$ cat config.mk
export PLATFORM = asap7
export DESIGN_NAME = dg0045_key_scan
export DESIGN_NICKNAME = d
export VERILOG_FILES = /design/src/rtl/dg0045_pkg.sv /design/src/rtl/dg0045_key_debounce.sv /design/src/rtl/dg0045_key_scan.sv
export SDC_FILE = /design/constraint.sdc
export NUM_CORES = 1
export LEC_CHECK = 0
export BUFFER_PORTS_ARGS = -buffer_cell BUFx2_ASAP7_75t_R
export CAP_MARGIN = 20
export CORE_MARGIN = 1.5
export CORE_UTILIZATION = 43
export CORNER = TC
export CTS_BUF_LIST = BUFx4_ASAP7_75t_R BUFx8_ASAP7_75t_R
export DETAILED_ROUTE_END_ITERATION = 6
export PLACE_DENSITY = 0.62
export SLEW_MARGIN = 20
export SYNTH_ARGS = -nofsm -noshare
export SYNTH_HDL_FRONTEND = slang
export SYNTH_SLANG_ARGS = --single-unit
$ cat constraint.sdc
# times in ps, capacitances in fF
create_clock -name clk -period 508 [get_ports clk]
set_input_delay 0 -clock clk [delete_from_list [all_inputs] [get_ports clk]]
set_output_delay 0 -clock clk [all_outputs]
set_load 2 [all_outputs]
$ cat src/rtl/dg0045_pkg.sv
// Shared constants and types for the DG0045 core and its peripherals.
package dg0045_pkg;

    localparam int unsigned KEY_ROWS      = 4;
    localparam int unsigned KEY_COLS      = 4;
    localparam int unsigned NUM_KEYS      = KEY_ROWS * KEY_COLS;
    localparam int unsigned MACHINE_CYCLE = 8;

    // Key index k = 4*col + row, so the packed code is simply k[3:0].
    typedef struct packed {
        logic [1:0] col;
        logic [1:0] row;
    } key_code_t;

endpackage

$ cat src/rtl/dg0045_key_debounce.sv
// Single-key debouncer: flips its stable state after DB_CNT consecutive differing samples
// once the top-level arbiter grants the commit.
module dg0045_key_debounce #(
    parameter int unsigned DB_CNT = 4
) (
    input  logic clk,
    input  logic rst,
    input  logic sample_en,
    input  logic sample,
    input  logic grant,
    output logic ready,
    output logic stable
);

    logic [2:0] cnt_q;
    logic [2:0] cnt_inc;
    logic       stable_q;
    logic       differs;

    always_comb begin
        differs = (sample != stable_q);
        cnt_inc = (cnt_q >= 3'(DB_CNT)) ? 3'(DB_CNT) : cnt_q + 3'd1;
        ready   = sample_en && differs && (cnt_inc == 3'(DB_CNT));
    end

    always_ff @(posedge clk or posedge rst) begin
        if (rst) begin
            cnt_q    <= 3'd0;
            stable_q <= 1'b0;
        end else if (sample_en) begin
            if (!differs) begin
                cnt_q <= 3'd0;
            end else if (grant) begin
                stable_q <= ~stable_q;
                cnt_q    <= 3'd0;
            end else begin
                // A losing ready key parks at DB_CNT and retries on the next visit.
                cnt_q <= cnt_inc;
            end
        end
    end

    assign stable = stable_q;

endmodule

$ cat src/rtl/dg0045_key_scan.sv
// 4x4 key-matrix scanner: drives columns, synchronises and debounces all keys, and
// presents the core-selected columns on KIN along with a key event strobe.
module dg0045_key_scan
    import dg0045_pkg::*;
#(
    parameter int unsigned SCAN_DIV = 64,
    parameter int unsigned DB_CNT   = 4
) (
    input  logic       clk,
    input  logic       rst,
    input  logic [3:0] row_n,
    output logic [3:0] col_n,
    input  logic [3:0] nL,
    output logic [3:0] KIN,
    output logic       key_evt,
    output logic [3:0] key_code,
    output logic       key_dn
);

    localparam int unsigned DW = $clog2(SCAN_DIV);

    logic [DW-1:0]       dcnt_q;
    logic [1:0]          col_q;
    logic [3:0]          sync1_q;
    logic [3:0]          sync2_q;
    logic [3:0]          rs;
    logic                scan_tick;
    logic [NUM_KEYS-1:0] ready;
    logic [NUM_KEYS-1:0] grant;
    logic [NUM_KEYS-1:0] stable;
    logic                evt_d;
    key_code_t           code_d;
    logic                dn_d;
    logic [3:0]          kin_d;
    logic [3:0]          kin_q;
    logic                evt_q;
    key_code_t           code_q;
    logic                dn_q;

    assign rs        = ~sync2_q;
    assign scan_tick = (dcnt_q == DW'(SCAN_DIV - 1));

    for (genvar c = 0; c < KEY_COLS; c++) begin : g_col
        for (genvar r = 0; r < KEY_ROWS; r++) begin : g_row
            dg0045_key_debounce #(
                .DB_CNT(DB_CNT)
            ) u_key (
                .clk      (clk),
                .rst      (rst),
                .sample_en(scan_tick && (col_q == 2'(c))),
                .sample   (rs[r]),
                .grant    (grant[c*KEY_ROWS + r]),
                .ready    (ready[c*KEY_ROWS + r]),
                .stable   (stable[c*KEY_ROWS + r])
            );
        end
    end

    // Only the active column can be ready, so the lowest ready index is the lowest row.
    always_comb begin
        grant  = '0;
        evt_d  = 1'b0;
        code_d = '0;
        dn_d   = 1'b0;
        for (int k = 0; k < NUM_KEYS; k++) begin
            if (ready[k] && !evt_d) begin
                grant[k] = 1'b1;
                evt_d    = 1'b1;
                code_d   = key_code_t'(4'(k));
                dn_d     = ~stable[k];
            end
        end
    end

    always_comb begin
        kin_d = '0;
        for (int c = 0; c < KEY_COLS; c++) begin
            for (int r = 0; r < KEY_ROWS; r++) begin
                kin_d[r] = kin_d[r] | (stable[c*KEY_ROWS + r] & ~nL[c]);
            end
        end
    end

    always_ff @(posedge clk or posedge rst) begin
        if (rst) begin
            dcnt_q  <= '0;
            col_q   <= 2'd0;
            sync1_q <= 4'd0;
            sync2_q <= 4'd0;
            kin_q   <= 4'd0;
            evt_q   <= 1'b0;
            code_q  <= '0;
            dn_q    <= 1'b0;
        end else begin
            sync1_q <= row_n;
            sync2_q <= sync1_q;
            if (scan_tick) begin
                dcnt_q <= '0;
                col_q  <= col_q + 2'd1;
            end else begin
                dcnt_q <= dcnt_q + 1'b1;
            end
            kin_q <= kin_d;
            evt_q <= evt_d;
            if (evt_d) begin
                code_q <= code_d;
                dn_q   <= dn_d;
            end
        end
    end

    assign col_n    = ~(4'b0001 << col_q);
    assign KIN      = kin_q;
    assign key_evt  = evt_q;
    assign key_code = code_q;
    assign key_dn   = dn_q;

endmodule

After elaboration in Yosys (flattened, before gate mapping)
Index checks and enable logic that the tools add are counted.

Flip-flop bits (word level): 90. Memories kept: 0. Logic and storage cells: 356. Bits in writable memories: 0. Bits in latches: 0. ROM bits: 0.

Divide/modulo/power cells: 0. $mul: 0. Reduce and logical (&&, ||, !) cells: 83. Order comparisons: 16. Equality and inequality tests: 36. Mux-type cells: 111. Shifts and indexed selects: 1. Bitwise operators: 50. Add/sub/neg operators: 18.

Operators by type and width (number): 3-bit 2-to-1 mux (48); 4-bit 2-to-1 mux (14); 1-bit logical AND (51); 3-bit by 1-bit adder with 3-bit output (second input constant) (16); 3-bit == test (second input constant) (16); 3-bit greater-or-equal comparator (second input constant) (16); 1-bit 2-to-1 mux (48); 3-bit AND reduction (16); 1-bit NOT (20); 1-bit AND (16); 1-bit inequality test (16); 1-bit zero test (15); 1-bit OR (12); 4-bit NOT (2); 6-bit by 1-bit adder with 6-bit output (second input constant) (1); 6-bit == test (second input constant) (1); 6-bit 2-to-1 mux (1); 2-bit == test (second input constant) (2); 1-bit by 2-bit << shifter with 4-bit output (first input constant) (1); 2-bit by 1-bit adder with 2-bit output (second input constant) (1); 2-bit by 1-bit == test with 1-bit output (second input constant) (1); 2-bit zero test (1).

Depth between registers and ports, before layout
Depth in word-level cells: 52. Mapped depth: 10. Mapped depth without buffers: 7.

Cells and area by module
A second synthesis with hierarchy kept.

Cell total of the unflattened synthesis: 560. Area, all modules: 75.933 um^2.

Modules (own cells, without submodules): dg0045_key_debounce (cells each 25, times used 16, sequential area each 1.516 um^2, area an instance 3.412 um^2); dg0045_key_scan (cells each 160, times used 1, sequential area each 9.856 um^2, area an instance 21.345 um^2).

Least setup slack after synthesis
No wires, ideal clock.

Kind: reg-to-reg. Start point: register dcnt_q[0]. End point: register g_col[3].g_row[3].u_key.stable_q. Data arrival time: 337.0 ps. Data required time: 480.1 ps. Cell stages (with the launch flop): 10. Setup slack: 143.1 ps. Clock period less this slack: 364.9 ps. Setup time: 27.9 ps. Cells stage by stage: DFFASRHQNx1 > OR4x1 > BUFx6f > OR5x1 > OR2x2 > AND4x1 > AND3x1 > BUFx3 > AND2x2 > XNOR2x1.

Word-level cells in the longest chain between the ends: 51.

Ends and longest elaborated chain: from (decl) (RTL line dg0045_key_scan.sv:22) `logic [DW-1:0] dcnt_q;`; from (signal assigned) (RTL line dg0045_key_scan.sv:101) `dcnt_q <= dcnt_q + 1'b1;`; 6-bit == test * (RTL line dg0045_key_scan.sv:41) `assign scan_tick = (dcnt_q == DW'(SCAN_DIV - 1));`; 1-bit logical AND (RTL line dg0045_key_scan.sv:50) `.sample_en(scan_tick && (col_q == 2'(c))),`; 1-bit logical AND (2 in a row) (RTL line dg0045_key_debounce.sv:23) `ready = sample_en && differs && (cnt_inc == 3'(DB_CNT));`; 1-bit 2-to-1 mux (RTL line dg0045_key_scan.sv:66) `if (ready[k] && !evt_d) begin`; 1-bit zero test (RTL line dg0045_key_scan.sv:66); 1-bit logical AND (RTL line dg0045_key_scan.sv:66); 1-bit 2-to-1 mux (RTL line dg0045_key_scan.sv:66); 1-bit zero test (RTL line dg0045_key_scan.sv:66); [... 34 more ...]; 1-bit 2-to-1 mux (RTL line dg0045_key_scan.sv:66); 1-bit zero test (RTL line dg0045_key_scan.sv:66); 1-bit logical AND (RTL line dg0045_key_scan.sv:66); 1-bit 2-to-1 mux (RTL line dg0045_key_scan.sv:66); 1-bit zero test (RTL line dg0045_key_scan.sv:66); 1-bit logical AND (RTL line dg0045_key_scan.sv:66); 1-bit 2-to-1 mux (RTL line dg0045_key_scan.sv:66); 3-bit AND reduction (no line) *; to (signal assigned) (RTL line dg0045_key_debounce.sv:34) `stable_q <= ~stable_q;`; to (decl) (RTL line dg0045_key_debounce.sv:17) `logic stable_q;`.

Every way passes the cells marked *; elsewhere a longest branch is shown, timed or not. A chain may end at the register's enable or synchronous reset.

Worst setup path in the final report
Ends and elaborated chain as after synthesis.

==> results.json <==
{
  "die_x_um": 15.9,
  "ys_types": 36,
  "slew_headroom_pct": 29.9,
  "mostFrequentLayoutCells": "90 x DFFASRHQNx1, 90 x TIEHIx1, 61 x BUFx2",
  "viasPerCell": 7.00,
  "fin_setup_tns_ps": 0,
  "cts_sinks": 90,
  "power.leakage_nw": 63.0,
  "cts_tree": "done",
  "dp_hpwl_um": 997,
  "fin_crit_sh_pct": 84.3,
  "place_ws_ps": 84.8,
  "final_nets": 624,
  "cts_setup_buffers": 0,
  "dr.first_iter.drc_count": 117,
  "floorplan.die.height_um": 15.9,
  "max-clock-path-buffers": 2,
  "grtUsageTotal_pct": 6.85,
  "core_sq_um": 163,
  "root_buffer": "BUFx4",
  "tightest_slew_ps": 224,
  "fmax_mhz": 2330,
  "antenna_left": 0,
  "reg2reg_depth": 7,
  "grt.overflow.total": 0,
  "fin_area_sq_um": 83.1,
  "rsz0062_at_grt": "no",
  "drt_first_pass_iters": 4,
  "place.gp.congestion": 0.559,
  "whs_ps": 6.91,
  "io_buffers": 23,
  "irDropWorstVdd_mv": 1.13,
  "io_pins": 24,
  "hold_viol_final": 0,
  "final_max_slew_viol_count": 0,
  "first_global_vias": 4486,
  "mappedNetlistArea_sq_um": 71.6,
  "powerDensity_mw_per_mm2": 3100,
  "grt_pass1_wl_um": 2200,
  "path_max_fanout": 15,
  "syn_inst": 467,
  "cp-end-kind": "flip-flop",
  "die-area_sq_um": 253,
  "r2r_slack_ps": 80,
  "cts_buffers": 9,
  "wl_um": 1380,
  "drv_cap": 0,
  "finClkSkew_ps": 4.28,
  "setup_viol_count_final": 0,
  "yosys_warnings": 1,
  "timing.rr.end": "g_col[3].g_row[3].u_key.stable$_DFFE_PP0P_",
  "drive_gt1_share_pct": 29.1,
  "clk_latency_ps": 66,
  "synth-seq-cells": 90,
  "r2r_start": "dcnt_q[0]$_DFF_PP0_",
  "worstSetupPathType": "reg -> reg",
  "crit_required_ps": 555,
  "vias": 4981,
  "hp-class": "in -> async",
  "post_dp_cell_area_sq_um": 78.9,
  "ys_seq_area_share_pct": 47.7,
  "h-tree-depth": 3,
  "clkTransAtPathRegs_ps": 26,
  "drc": 0,
  "syn_to_final_growth_pct": 16.1,
  "totalPowerFinal_mw": 0.258,
  "synthArstFlopShare_pct": 100,
  "grt_max_degree": 68,
  "arrival_ps": 475,
  "synth-main-ff-cell": "DFFASRHQNx1",
  "status": "complete, no violations",
  "cp-start-kind": "flip-flop",
  "diodes": 0,
  "setup_ws_ps": 79.6,
  "fp-row-count": 47,
  "start_util_pct": 43.9,
  "fin_crit_ps": 428,
  "avgSynthCellArea_sq_um": 0.153,
  "wire_per_inst_um": 1.94,
  "crit_end": "g_col[3].g_row[3].u_key.stable$_DFFE_PP0P_",
  "crit_path_start": "dcnt_q[0]$_DFF_PP0_"
}
cell families after synthesis:
kind of cell              count (synthesis)  synth area share (%)
xor gates and xnor gates                 42                  9.43
DFF                                      90                  47.7
and+or+nand+nor                         143                  18.9
other                                     1                0.0611
AOI/OAI and AO/OA                       118                  18.6
buffers and inverters                    73                  5.38
metal layers:
metal	vias to the layer above	wire, um	GRT usage (%)
M4	26	101	1.64
M5	0	25	1.90
M1	1829	-	-
M3	222	694	13.7
M7	-	0	0
M2	2904	562	16.1
M6	0	0	0
where the power goes:
part / internal [mW] / switching [mW] / leakage [nW]
registers: 0.120 / 0.00186 / 13.1
logic: 0.00769 / 0.0134 / 48.1
clock network: 0.0472 / 0.0684 / 1.73
registers in the layout (all words and copies together), names as in the netlist:
| name | cells |
|---|---|
| col_q | 2 |
| key_evt | 1 |
| key_code | 4 |
| KIN | 4 |
| g_col.g_row.u_key.cnt_q | 48 |
| dcnt_q | 6 |
| sync1_q | 4 |
| sync2_q | 4 |
| g_col.g_row.u_key.stable | 16 |
| key_dn | 1 |
critical path, cell delays in order, from the launching register on:
cell         delay [ps]
DFFASRHQNx1          81
OR4x1                71
OR4x1                86
AO21x1               46
AND4x1               31
AND3x1               43
AND2x2               35
XNOR2x1              12
area by class of cell:
type / count / area, sq um
clock inverters: 3 / 0.190
fillers: 826 / 80.0
repair buffers: 66 / 4.88
inverters: 54 / 2.39
well taps: 94 / 2.74
multi-input cells: 303 / 33.6
tie cells: 90 / 3.94
flip-flops and latches: 90 / 34.1
clock buffers: 12 / 1.30
Yosys cell counts, types with 10 or more instances:
| master | number | share of area, % |
|---|---|---|
| DFFASRHQNx1 | 90 | 48 |
| AND2x2 | 18 | 2.2 |
| NAND2x1 | 20 | 2.4 |
| AND4x1 | 21 | 3.0 |
| AO21x1 | 40 | 4.9 |
| OR2x2 | 10 | 1.2 |
| NOR2x1 | 16 | 2.0 |
| XOR2x2 | 10 | 2.2 |
| INVx1 | 54 | 3.3 |
| OA21x2 | 14 | 2.0 |
| XNOR2x2 | 31 | 6.9 |
| AO32x1 | 11 | 1.8 |
| AND3x1 | 30 | 3.7 |
| OAI21x1 | 22 | 3.6 |
| BUFx2 | 16 | 1.6 |
what timing repair did:
action,CTS,global route
hold endpoints to repair,74,0
gates resized for setup,0,0
hold buffers,38,0
per-stage QoR:
step / utilization (%) / std cells
after detailed placement: 48.4 / 659
after floorplan: - / 556
final: 51.0 / 712
after global placement: 48.4 / 659
after global routing: 51.0 / 712
after CTS: 51.0 / 712
worst min path at each step:
stage	from	to	slack (ps)	depth (start not counted)
floorplan	row_n[0]	sync1_q[0]$_DFF_PP0_	-10	0
global placement	row_n[2]	sync1_q[2]$_DFF_PP0_	6	1
detailed placement	row_n[1]	sync1_q[1]$_DFF_PP0_	6	1
CTS	nL[0]	KIN[2]$_DFF_PP0_	5	6
global route	nL[0]	KIN[2]$_DFF_PP0_	5	6
finish	rst	sync1_q[3]$_DFF_PP0_	7	4
(Power assumes the default switching activity.)
